$ cat src/rtl/mem_stage_pkg.sv
// Shared constants and FSM state type for the RV32I MEM stage.
package mem_stage_pkg;

  localparam logic [2:0] MEM_OP_B  = 3'b000;
  localparam logic [2:0] MEM_OP_H  = 3'b001;
  localparam logic [2:0] MEM_OP_W  = 3'b010;
  localparam logic [2:0] MEM_OP_BU = 3'b100;
  localparam logic [2:0] MEM_OP_HU = 3'b101;

  localparam logic [1:0] RESULT_LOAD = 2'b01;

  typedef enum logic {IDLE, WAIT} mem_state_t;

endpackage

$ cat src/rtl/memory_stage_align.sv
// Byte-lane steering for stores and alignment/extension of load data.
module load_store_align
  import mem_stage_pkg::*;
#(
  parameter int DATA_WIDTH = 32
) (
  input  logic [2:0]            memoryOp,
  input  logic [1:0]            addrLow,
  input  logic [DATA_WIDTH-1:0] storeData,
  input  logic [DATA_WIDTH-1:0] readWord,
  output logic [DATA_WIDTH-1:0] storeWord,
  output logic [3:0]            byteEnable,
  output logic                  misaligned,
  output logic [DATA_WIDTH-1:0] loadData
);

  logic [DATA_WIDTH-1:0] laneShifted;
  logic [7:0]            loadByte;
  logic [15:0]           loadHalf;

  assign laneShifted = readWord >> {addrLow, 3'b000};
  assign loadByte    = laneShifted[7:0];
  assign loadHalf    = laneShifted[15:0];

  always_comb begin
    storeWord  = storeData;
    byteEnable = 4'b1111;
    misaligned = (addrLow != 2'b00);
    loadData   = readWord;
    case (memoryOp)
      MEM_OP_B, MEM_OP_BU: begin
        storeWord  = {4{storeData[7:0]}};
        byteEnable = 4'b0001 << addrLow;
        misaligned = 1'b0;
        loadData   = (memoryOp == MEM_OP_B) ? {{(DATA_WIDTH-8){loadByte[7]}}, loadByte}
                                            : {{(DATA_WIDTH-8){1'b0}}, loadByte};
      end
      MEM_OP_H, MEM_OP_HU: begin
        storeWord  = {2{storeData[15:0]}};
        byteEnable = 4'b0011 << addrLow;
        misaligned = addrLow[0];
        loadData   = (memoryOp == MEM_OP_H) ? {{(DATA_WIDTH-16){loadHalf[15]}}, loadHalf}
                                            : {{(DATA_WIDTH-16){1'b0}}, loadHalf};
      end
      default: ; // undefined encodings behave as word accesses
    endcase
  end

endmodule

$ cat src/rtl/memory_stage.sv
// MEM stage: data-memory handshake FSM with timeout, stall generation and MEM/WB register.
module memory_stage
  import mem_stage_pkg::*;
#(
  parameter int DATA_WIDTH     = 32,
  parameter int ADDR_WIDTH     = 5,
  parameter int TIMEOUT_CYCLES = 16
) (
  input  logic                  clk,
  input  logic                  rst_n,
  input  logic                  RegWriteM,
  input  logic [1:0]            ResultSrcM,
  input  logic                  MemWriteM,
  input  logic [2:0]            MemoryOpM,
  input  logic [DATA_WIDTH-1:0] ALUResultM,
  input  logic [DATA_WIDTH-1:0] WriteDataM,
  input  logic [ADDR_WIDTH-1:0] RdM,
  input  logic [DATA_WIDTH-1:0] PCPlus4M,
  output logic                  mem_req,
  output logic                  mem_we,
  output logic [DATA_WIDTH-1:0] mem_addr,
  output logic [DATA_WIDTH-1:0] mem_wdata,
  output logic [3:0]            mem_be,
  input  logic                  mem_ready,
  input  logic [DATA_WIDTH-1:0] mem_rdata,
  output logic                  StallM,
  output logic                  misaligned,
  output logic                  bus_error,
  output logic                  RegWriteW,
  output logic [1:0]            ResultSrcW,
  output logic [DATA_WIDTH-1:0] ALUResultW,
  output logic [DATA_WIDTH-1:0] ReadDataW,
  output logic [ADDR_WIDTH-1:0] RdW,
  output logic [DATA_WIDTH-1:0] PCPlus4W
);

  localparam int CNT_W = $clog2(TIMEOUT_CYCLES + 1);

  mem_state_t       stateReg, stateNext;
  logic [CNT_W-1:0] waitCountReg, waitCountNext;

  logic                  isAccess;
  logic                  alignMis;
  logic [3:0]            laneBe;
  logic [DATA_WIDTH-1:0] loadData;
  logic                  memReq, stall, timeoutHit, misPulse;

  assign isAccess = (ResultSrcM == RESULT_LOAD) || MemWriteM;

  load_store_align #(.DATA_WIDTH(DATA_WIDTH)) u_align (
    .memoryOp  (MemoryOpM),
    .addrLow   (ALUResultM[1:0]),
    .storeData (WriteDataM),
    .readWord  (mem_rdata),
    .storeWord (mem_wdata),
    .byteEnable(laneBe),
    .misaligned(alignMis),
    .loadData  (loadData)
  );

  // Outputs are forced quiet while reset is held so nothing reaches the bus.
  always_comb begin
    stateNext     = stateReg;
    waitCountNext = waitCountReg;
    memReq        = 1'b0;
    stall         = 1'b0;
    timeoutHit    = 1'b0;
    misPulse      = 1'b0;
    if (rst_n) begin
      case (stateReg)
        IDLE: begin
          if (isAccess) begin
            if (alignMis) begin
              misPulse = 1'b1;
            end else begin
              memReq = 1'b1;
              if (!mem_ready) begin
                stall         = 1'b1;
                stateNext     = WAIT;
                waitCountNext = CNT_W'(1);
              end
            end
          end
        end
        WAIT: begin
          memReq = 1'b1;
          if (mem_ready) begin
            stateNext     = IDLE;
            waitCountNext = '0;
          end else if (waitCountReg >= CNT_W'(TIMEOUT_CYCLES)) begin
            timeoutHit    = 1'b1;
            stateNext     = IDLE;
            waitCountNext = '0;
          end else begin
            stall         = 1'b1;
            waitCountNext = waitCountReg + CNT_W'(1);
          end
        end
      endcase
    end
  end

  assign mem_req    = memReq;
  assign mem_we     = memReq & MemWriteM;
  assign mem_be     = memReq ? laneBe : 4'b0000;
  assign mem_addr   = {ALUResultM[DATA_WIDTH-1:2], 2'b00};
  assign StallM     = stall;
  assign misaligned = misPulse;
  assign bus_error  = timeoutHit;

  always_ff @(posedge clk or negedge rst_n) begin
    if (!rst_n) begin
      stateReg     <= IDLE;
      waitCountReg <= '0;
    end else begin
      stateReg     <= stateNext;
      waitCountReg <= waitCountNext;
    end
  end

  // A stalled cycle inserts a bubble so the held instruction retires exactly once.
  always_ff @(posedge clk or negedge rst_n) begin
    if (!rst_n) begin
      RegWriteW  <= 1'b0;
      ResultSrcW <= 2'b00;
      ALUResultW <= '0;
      ReadDataW  <= '0;
      RdW        <= '0;
      PCPlus4W   <= '0;
    end else if (stall) begin
      RegWriteW  <= 1'b0;
      ResultSrcW <= 2'b00;
    end else begin
      RegWriteW  <= RegWriteM & ~misPulse & ~timeoutHit;
      ResultSrcW <= ResultSrcM;
      ALUResultW <= ALUResultM;
      ReadDataW  <= loadData;
      RdW        <= RdM;
      PCPlus4W   <= PCPlus4M;
    end
  end

endmodule

$ cat config.mk
export PLATFORM = ihp-sg13g2
export DESIGN_NAME = memory_stage
export DESIGN_NICKNAME = d
export VERILOG_FILES = /design/src/rtl/mem_stage_pkg.sv /design/src/rtl/memory_stage_align.sv /design/src/rtl/memory_stage.sv
export SDC_FILE = /design/constraint.sdc
export NUM_CORES = 1
export LEC_CHECK = 0
export BUFFER_PORTS_ARGS = -buffer_cell sg13g2_buf_2
export CORE_UTILIZATION = 51
export DETAILED_ROUTE_END_ITERATION = 8
export PLACE_DENSITY = 0.88
export SETUP_SLACK_MARGIN = 0.05
export SYNTH_ARGS = -nofsm -noshare
export SYNTH_HDL_FRONTEND = slang
export SYNTH_SLANG_ARGS = --single-unit
$ cat constraint.sdc
create_clock -name clk -period 2.6 [get_ports clk]
set_input_delay 0.78 -clock clk [delete_from_list [all_inputs] [get_ports clk]]
set_output_delay 0.78 -clock clk [all_outputs]
set_load 0.02 [all_outputs]
After elaboration in Yosys (flattened, before gate mapping):

Cells that the tools add are included.

* bits in registers: 110
* input port bits: 143
* output and inout bits: 177
* word-level logic and storage cells: 66

* $add $sub $neg: 1
* magnitude comparators: 1
* equality and inequality tests: 7
* shift-type cells: 3
* muxes and demuxes: 34
* bitwise logic cells: 6
* reductions and logical operators: 6

Operators with widths (number)
* 32-bit case mux with 2 select lines: 2
* 32-bit 2-to-1 mux: 2
* 32-bit by 5-bit right shift with 16-bit output: 1
* 5-bit 2-to-1 mux: 5
* 1-bit 2-to-1 mux: 18
* 5-bit case mux with 2 select lines: 1
* 4-bit case mux with 2 select lines: 1
* 3-bit == test (second input constant): 2
* 2-bit inequality test (second input constant): 3
* 1-bit case mux with 2 select lines: 3
* 5-bit by 1-bit adder with 5-bit output (second input constant): 1
* 5-bit greater-or-equal comparator (second input constant): 1
* 4-bit 2-to-1 mux: 1
* 4-bit AND reduction: 1
* 2-bit OR reduction: 2
* 1-bit by 2-bit left shift with 4-bit output (first input constant): 1
* 2-bit by 2-bit left shift with 4-bit output (first input constant): 1
* 1-bit AND: 3
* 3-bit by 1-bit == test with 1-bit output (second input constant): 1
* 3-bit zero test: 1
* 1-bit NOT: 3
* 2-bit by 1-bit == test with 1-bit output (second input constant): 1
* 2-bit 2-to-1 mux: 1
* 2-bit nonzero test: 1
* 1-bit logical OR: 1

Depth between registers and ports, before layout:

Gate-level depths: netlist of run 1.

* depth in word-level cells: 11
* gate-level depth with buffers: 9
* mapped depth without buffers: 5

Modules after synthesis:

A second synthesis of run 1 with hierarchy kept.

* cells, all modules: 509
* area total of the unflattened synthesis: 10279.4 um^2

By module, submodules not included
* memory_stage: times used 1, cells each 303, area an instance 8173.8 um^2, seq. area each 5388.8 um^2
* load_store_align: times used 1, cells each 206, area an instance 2105.6 um^2, seq. area each 0.0 um^2

Worst setup path after synthesis of run 1:

OpenSTA, ideal clock, no wires.

* kind: input-to-output
* start point: input ALUResultM[0]
* end point: output StallM
* arrival: 1.474 ns
* path slack: 0.346 ns
* stages on the path: 7
* cell sequence: buf_8 > a21o_2 > a221oi_1 > o21ai_1 > buf_4 > buf_8 > inv_1

* word-level cells in the longest chain between the ends: 6

Ends and longest elaborated chain
* start: declaration: RTL line memory_stage.sv:15 `input logic [DATA_WIDTH-1:0] ALUResultM,`
* 2-bit nonzero test: RTL line memory_stage_align.sv:28 `misaligned = (addrLow != 2'b00);`
* 1-bit case mux with 2 select lines (*): RTL line memory_stage_align.sv:30 `case (memoryOp)`
* 1-bit 2-to-1 mux (*): RTL line memory_stage.sv:73 `if (alignMis) begin`
* 1-bit 2-to-1 mux (*): RTL line memory_stage.sv:72 `if (isAccess) begin`
* 1-bit case mux with 2 select lines (*): RTL line memory_stage.sv:70 `case (stateReg)`
* 1-bit 2-to-1 mux (*): RTL line memory_stage.sv:69 `if (rst_n) begin`
* end: declaration: RTL line memory_stage.sv:26 `output logic StallM,`

Mark *: on every way between the ends. The rest lies on a longest branch, timed or not.

Worst setup path after layout of run 1:

* start point: input ALUResultM[1]
* end point: output mem_req

* word-level cells in the longest chain between the ends: 6

Ends and longest elaborated chain
* 2-bit nonzero test: RTL line memory_stage_align.sv:28
* 1-bit case mux with 2 select lines: RTL line memory_stage_align.sv:30
* 1-bit 2-to-1 mux: RTL line memory_stage.sv:73
* 1-bit 2-to-1 mux: RTL line memory_stage.sv:72
* 1-bit case mux with 2 select lines: RTL line memory_stage.sv:70
* 1-bit 2-to-1 mux: RTL line memory_stage.sv:69
* end: declaration: RTL line memory_stage.sv:19 `output logic mem_req,`

Every way passes these cells.

==> impl_results.rst, run 1 <==
.. list-table::
   :header-rows: 1

   * - Metric
     - Value
   * - Status
     - complete, but fails checks
   * - Violations in the final reports
     - max-fanout violations
   * - Routed len/inst
     - 31.22 µm
   * - Hold WC Path Type
     - flop to flop
   * - Yosys warnings
     - 1
   * - Terminus of the critical flop-to-flop path
     - ReadDataW[3]
   * - Max_cap viols
     - 0
   * - Post-CTS setup buffer count
     - 0
   * - Final Setup Violations
     - 0
   * - Crit start category
     - input pin
   * - Combined global-route utilization of all metal layers
     - around 11%
   * - Area of the core
     - 0.01980 mm²
   * - Total power per unit cell area
     - about 340 mW/mm²
   * - First-pass GRT wire length
     - 38.71 mm
   * - Final number of hold-violating endpoints
     - 0
   * - Beginning of the critical path
     - ALUResultM[1]
   * - RR Startpoint
     - stateReg
   * - Smallest setup slack after layout
     - 163.4 ps
   * - Main flop type after synthesis
     - sg13g2_dfrbpq_1
   * - Well tap count
     - 0
   * - Peak supply drop
     - 3.954 mV
   * - Most common cell in the netlist
     - sg13g2_dfrbpq_1
   * - Number of sinks on the clock net
     - 110
   * - Max Buffers Root-to-Sink
     - 2
   * - Metal2 Routed Length
     - approximately 15 mm
   * - Setup TNS
     - 0 ps
   * - Register-to-register path setup slack
     - 920 ps
   * - Required time at the endpoint of the critical path
     - 1820 ps
   * - Max-fanout violation count
     - 1
   * - Buffers plus inverters on the worst setup path
     - 3
   * - Ordered cell list for the critical path
     - buf_2 > or2_1 > a22oi_1 > o21ai_1 > inv_1 > buf_2
   * - Count of nets left with antenna violations after detail routing
     - 0
   * - Clock tree from TritonCTS
     - done
   * - Final Skew
     - about 5.5 ps
   * - Number of pins exceeding their max-slew limit in the final report
     - 0
   * - Largest cells by area after synthesis
     - sg13g2_dfrbpq_1 (52%), sg13g2_mux2_1 (17%), sg13g2_a21oi_1 (5.1%)
   * - Worst-Skew Late Latency
     - 290 ps
   * - Crit path arrival time
     - 1660 ps
   * - Worst slack at placement
     - 184.0 ps
   * - Via-to-Cell Ratio
     - approximately 5.8
   * - Avg Inst Size Synth
     - 19.41 µm²
   * - Via count of the first global-routing pass
     - 5098
   * - Initial antenna violation count
     - 0
   * - Largest fanout of any net on the critical path
     - 7
   * - CP top delay family
     - compound AO/OA/AOI/OAI gates
   * - Effective utilization at floorplan
     - 52.04%
   * - R2R cell count
     - 8
   * - Worst-case headroom to the max-slew limit
     - 83.88%
   * - DRC errors left
     - 0
   * - Number of gates resized after cts
     - 0
   * - Share of cells above drive strength 1
     - roughly two fifths
   * - Clock buffer count from CTS
     - 17
   * - Top-level I/O count
     - 320
   * - Slowest cell delay on critical path
     - approximately 340 ps
   * - Number of distinct library cell variants in the gate-level netlist after synthesis
     - 29
   * - Pleak
     - 503.5 nW
   * - Share of the clock period used by the worst path after layout
     - about 94%
   * - Critical Path Sink Type
     - output port
   * - Min-Delay Endpoint
     - ReadDataW[15]
   * - Cell count after synthesis
     - 531
   * - Clock-pin slew reported for the worst setup and hold paths after clock tree synthesis
     - 30 ps
   * - Final weighted congestion of routability-driven global placement
     - a little under 0.6
   * - CTS Root Buffer Type
     - sg13g2_buf_8
   * - Number of DRC markers in iteration 0
     - ~280
   * - Initial DRT Pass Iterations
     - 4
   * - Die width
     - 177.2 µm
   * - Number of input and output port buffers inserted
     - 317
   * - Flip-flop and latch count after synthesis
     - between 100 and 150
   * - Sequential fraction of the synthesis area
     - a little over half
   * - Crit Path Category
     - input pin to output port
   * - Die boundary height
     - 177.2 µm
   * - Worst Hold Depth
     - 2
   * - Min Tclk post-route
     - about 2400 ps
   * - Die footprint
     - around 0.031 mm²
   * - Length of routed Metal4 wiring
     - approximately 450 µm
   * - Cell seen most often among critical-path stages
     - sg13g2_buf_2
   * - Placed wire-length estimate
     - 22.63 mm
   * - Maximum level of the CTS H-tree
     - 4
   * - Area delta synth->final
     - 31.07%
   * - Area share of the largest cell type after synthesis
     - 52.29%
   * - RSZ-0062 raised after global routing
     - no
   * - Slew @ Worst Pin
     - 404.2 ps
   * - Remaining global-route overflow
     - 0
   * - Most numerous cell types in the synthesized netlist
     - sg13g2_dfrbpq_1 (110), sg13g2_mux2_1 (95), sg13g2_a21oi_1 (58)
   * - CTS Hold Buffers Added
     - 0
   * - Amount of wire on Metal3 after detailed routing
     - 11.05 mm
   * - Number of vias after detailed routing
     - 4962
   * - Rows
     - 37
   * - Largest net degree at the start of global routing
     - 17
   * - Critical Path Slowest Stage Cell
     - sg13g2_o21ai_1
   * - Maximum operating frequency
     - 410.4 MHz
   * - Diode count
     - 0
   * - Wirelength, routed
     - around 27 mm
   * - Start point of the worst hold path
     - ReadDataW[15]
   * - Combined area of all synthesized cells
     - slightly above 0.01 mm²
   * - NumNets Final
     - 1003
   * - Biggest area consumer among synthesized cells
     - sg13g2_dfrbpq_1
[report_power, final]
group	internal [mW]	switching, mW
clock network	0.922	0.466
registers	2.45	0.0595
logic	0.317	0.399
total	3.69	0.925
[layout by cell type (no fill, tap or decap), types with 2 or more instances in the layout]
cell type        count
sg13g2_a22oi_1      12
sg13g2_nor2_1       41
sg13g2_nand2_1      21
sg13g2_a21o_1        2
sg13g2_tielo         2
sg13g2_and2_1       11
sg13g2_nand3_1       4
sg13g2_a221oi_1     10
sg13g2_buf_16       16
sg13g2_o21ai_1      35
sg13g2_nor3_1        3
sg13g2_nor2_2        2
sg13g2_nand3b_1      7
sg13g2_buf_1        64
sg13g2_dfrbpq_1    110
sg13g2_nand2b_1     11
sg13g2_a21oi_1      58
sg13g2_mux2_1       95
sg13g2_inv_1        11
sg13g2_nor2b_1      16
sg13g2_buf_2       320
sg13g2_or2_1         3
[final cells by class]
class                      count  area (µm²)
fill                         941        6296
sequential                   110        5389
multi-input combinational    336        3928
timing repair buffer         384        3368
clock buffer                  17       749.3
inverter                       9       48.99
tie                            2       14.52
clock inverter                 2       10.89
[sequential cells by signal, summed over array words and instances (netlist names)]
signal / count
ResultSrcW: 2
RdW: 5
ALUResultW: 32
ReadDataW: 32
RegWriteW: 1
stateReg: 1
waitCountReg: 5
PCPlus4W: 32
[routing by layer]
layer	GRT usage, %	share of wire (%)	vias up
Metal1	-	-	2552
Metal3	16.08	41	88
Metal5	0	0	-
Metal2	29.51	57	2322
Metal4	0	1.7	0
[stage by stage]
stage / hold slack (ps) / cell area, µm² / cells / utilization [%] / total power, mW
final: 297.6 / 13510 / 860 / 68.21 / 4.611
after CTS: 302.0 / 13510 / 860 / 68.21 / 4.633
after detailed placement: 292.6 / 12750 / 841 / 64.37 / 3.238
after global routing: 318.9 / 13510 / 860 / 68.21 / 4.752
after floorplan: 277.5 / 10310 / 532 / - / 2.924
after global placement: 290.7 / 12750 / 841 / 64.37 / 3.222
[worst max-delay path by stage]
stage          endpoint  slack [ps]  cells past startpoint
2_1_floorplan    StallM         350                      7
3_3_place_gp    mem_req         260                      6
3_5_place_dp    mem_req         180                      6
4_1_cts         mem_req         180                      6
5_1_grt         mem_req          80                      6
6_report        mem_req         160                      6
[cell families (layout without fill, tap and decap cells)]
| kind of cell | after synthesis | after routing | share of synthesized area [%] |
|---|---|---|---|
| flops | 110 | 110 | 52.29 |
| compound gates | 119 | 119 | 11.39 |
| other cells | 1 | 2 | 0.07043 |
| buf+inv | 84 | 412 | 9.525 |
| simple gates | 122 | 122 | 10.00 |
| mux | 95 | 95 | 16.73 |
[worst min-delay path, cell delays in order, from the launching register on]
cell,delay (ps)
sg13g2_dfrbpq_1,170
sg13g2_inv_1,30
sg13g2_o21ai_1,50
Note: power is estimated with default switching activity, not from simulation.
==> run 2, diff against run 1 <==
--- a/config.mk
+++ b/config.mk
@@ -8,8 +8,9 @@
 export BUFFER_PORTS_ARGS = -buffer_cell sg13g2_buf_2
 export CORE_UTILIZATION = 51
 export DETAILED_ROUTE_END_ITERATION = 8
+export MAX_ROUTING_LAYER = Metal4
 export PLACE_DENSITY = 0.88
-export SETUP_SLACK_MARGIN = 0.05
+export SETUP_SLACK_MARGIN = 0.1
 export SYNTH_ARGS = -nofsm -noshare
 export SYNTH_HDL_FRONTEND = slang
 export SYNTH_SLANG_ARGS = --single-unit
==> run 2 against run 1 <==
Effect of this change:
- the flow still finishes with violations (max-fanout violations)
- global-route usage is 4.3 points higher
- register-to-register slack barely moved
- non-clock buffer count is 2 higher
- power about the same
- final cell count up 0.23%
- largest power group unchanged
==> impl_results.rst, run 2 (same netlist as run 1, synthesis figures left out) <==
.. list-table::
   :header-rows: 1

   * - Metric
     - Value
   * - Status
     - complete, but fails checks
   * - Violations in the final reports
     - max-fanout violations
   * - Post-route non-filler standard cell count
     - 862 (+0.23%)
   * - Clock buffer count from CTS
     - 17 (unchanged)
   * - Area delta synth->final
     - 31.23%
   * - CTS Hold Buffers Added
     - 0 (unchanged)
   * - Slowest cell delay on critical path
     - 210 ps (-130 ps)
   * - Count of nets left with antenna violations after detail routing
     - 0 (unchanged)
   * - Number of vias after detailed routing
     - 4949 (-0.26%)
   * - Crit path to
     - mem_be[0]
   * - Crit start category
     - input pin
   * - Max_cap viols
     - 0 (unchanged)
   * - Die width
     - 177.2 µm (unchanged)
   * - Slew @ Worst Pin
     - 313.9 ps (-90.22 ps)
   * - Number of input and output port buffers inserted
     - 317 (unchanged)
   * - Pleak
     - 503.0 nW (-0.10%)
   * - Final Cell Area
     - 0.01352 mm² (+0.12%)
   * - Rows
     - 37 (unchanged)
   * - Number of sinks on the clock net
     - 110 (unchanged)
   * - CTS Root Buffer Type
     - sg13g2_buf_8
   * - Largest net degree at the start of global routing
     - 17 (unchanged)
   * - Top-level I/O count
     - 320 (unchanged)
   * - Area of the core
     - 0.01980 mm² (unchanged)
   * - RSZ-0062 raised after global routing
     - no
   * - Worst-Skew Late Latency
     - 290 ps (about the same)
   * - Via count of the first global-routing pass
     - 5145 (+0.92%)
   * - Number of DRC markers in iteration 0
     - 277 (-2.1%)
   * - Post-placement cell area
     - 0.01275 mm² (unchanged)
   * - Commonest cells after routing, fill and taps aside
     - sg13g2_buf_2 (321), sg13g2_dfrbpq_1 (110), sg13g2_mux2_1 (95), sg13g2_buf_1 (65), sg13g2_a21oi_1 (58)
   * - Area of combinational cells with multiple inputs
     - 0.003928 mm² (unchanged)
   * - Peak supply drop
     - 3.939 mV (-0.38%)
   * - Final number of hold-violating endpoints
     - 0 (unchanged)
   * - Share of cells above drive strength 1
     - 39.79% (about the same)
   * - Crit path arrival time
     - 1550 ps (-110 ps)
   * - Beginning of the critical path
     - ALUResultM[0]
   * - Required time at the endpoint of the critical path
     - 1820 ps (about the same)
   * - Clock tree from TritonCTS
     - done
   * - Final weighted congestion of routability-driven global placement
     - 0.7250 (+25%)
   * - Final Skew
     - 5.432 ps (-0.02776 ps)
   * - Ordered cell list for the critical path
     - buf_2 > buf_1 > nor2_2 > nor2_2 > nor2_1 > buf_2
   * - Wirelength, routed
     - 26.85 mm (unchanged)
   * - NumNets Final
     - 1005 (+0.20%)
   * - Clock-pin slew reported for the worst setup and hold paths after clock tree synthesis
     - 30 ps (about the same)
   * - Number of fill cells in the layout
     - 939 (-0.21%)
   * - First-pass GRT wire length
     - 38.71 mm (about the same)
   * - RR Startpoint
     - stateReg
   * - Remaining global-route overflow
     - 0 (unchanged)
   * - Worst-case headroom to the max-slew limit
     - 87.48% (+3.6 points)
   * - Die footprint
     - 0.03138 mm² (unchanged)
   * - Setup TNS
     - 0 ps (unchanged)
   * - Maximum level of the CTS H-tree
     - 4 (unchanged)
   * - Critical Path Slowest Stage Cell
     - sg13g2_nor2_2
   * - R2R cell count
     - 8 (unchanged)
   * - Final Setup Violations
     - 0 (unchanged)
   * - Initial DRT Pass Iterations
     - 4 (unchanged)
   * - Max-fanout violation count
     - 1 (unchanged)
   * - Max Buffers Root-to-Sink
     - 2 (unchanged)
   * - Number of pins exceeding their max-slew limit in the final report
     - 0 (unchanged)
   * - Largest fanout of any net on the critical path
     - 8 (+1)
   * - Most common cell after layout, fill and taps aside
     - sg13g2_buf_2
   * - Register-to-register path setup slack
     - 920 ps (about the same)
   * - Routed len/inst
     - 31.15 µm (-0.23%)
   * - Diode count
     - 0 (unchanged)
   * - Post-placement cell count
     - 841 (unchanged)
   * - Combined flip-flop and latch cell area
     - 0.005389 mm² (unchanged)
   * - Well tap count
     - 0 (unchanged)
   * - Combined global-route utilization of all metal layers
     - 15.29% (+4.3 points)
   * - Terminus of the critical flop-to-flop path
     - ReadDataW[3]
   * - Die boundary height
     - 177.2 µm (unchanged)
   * - Total power per unit cell area
     - 340.9 mW/mm² (-0.15%)
   * - Effective utilization at floorplan
     - 52.04% (unchanged)
   * - Min Tclk post-route
     - 2326 ps (-110.1 ps)
   * - Hold WC Path Type
     - flop to flop
   * - Via-to-Cell Ratio
     - 5.741 (-0.49%)
   * - Placed wire-length estimate
     - 22.63 mm (unchanged)
   * - Maximum operating frequency
     - 429.8 MHz (+4.7%)
   * - Initial antenna violation count
     - 0 (unchanged)
   * - Registers with the most flip-flops
     - ALUResultW: 32 flops, PCPlus4W: 32 flops, ReadDataW: 32 flops
   * - Final Core Density
     - 68.29% (+0.082 points)
   * - Critical Path Sink Type
     - output port
   * - Share of the clock period used by the worst path after layout
     - 89.48% (-4.2 points)
   * - Crit Path Category
     - input pin to output port
   * - DRC errors left
     - 0 (unchanged)
## run 2: worst min path at each step
stage / from / to / slack, ps / depth (start not counted)
CTS: ReadDataW[29] / ReadDataW[29] / 300 / 2
finish: ReadDataW[15] / ReadDataW[15] / 300 / 2
global route: ReadDataW[8] / ReadDataW[8] / 320 / 2
global placement: ReadDataW[26] / ReadDataW[26] / 290 / 2
floorplan: waitCountReg[2] / waitCountReg[2] / 280 / 2
detailed placement: ReadDataW[15] / ReadDataW[15] / 290 / 2
## run 2: routing by layer
layer / wire, µm / up-vias / global-route usage (%)
Metal1: - / 2550 / -
Metal2: 15340 / 2306 / 29.59
Metal3: 11050 / 93 / 16.06
Metal4: 467 / 0 / 0
Metal5: 0 / - / -
## run 2: critical path, delay by kind of cell
family / cells / cell delay (ps)
buffers and inverters: 3 / 320
and+or+nand+nor: 3 / 450
## run 2: layout make-up
cell class	count	share of cell area [%]
Inverter	9	0.3622
Clock buffer	17	5.541
Multi-Input combinational cell	336	29.04
Clock inverter	2	0.08049
Sequential cell	110	39.84
Tie cell	2	0.1073
Timing Repair Buffer	386	25.02
## run 2: through the flow
stage               hold WS (ps)  worst slack, ps  total power [mW]
finish                     297.7            273.5             4.610
global route               319.0            170.2             4.754
CTS                        302.0            179.5             4.633
detailed placement         292.6            184.0             3.238
global placement           290.7            258.6             3.222
floorplan                  277.5            345.9             2.924
## run 2: what timing repair did
| action | CTS | global route |
|---|---|---|
| setup buffers | 0 | 2 |
| gates resized for setup | 0 | 0 |
| setup endpoints to repair | 0 | 2 |
## run 2: power breakdown
| part | switching [mW] | internal, mW | total [mW] |
|---|---|---|---|
| combinational | 0.399 | 0.318 | 0.717 |
| sequential | 0.0591 | 2.45 | 2.51 |
| clock | 0.465 | 0.922 | 1.39 |
| total | 0.923 | 3.69 | 4.61 |
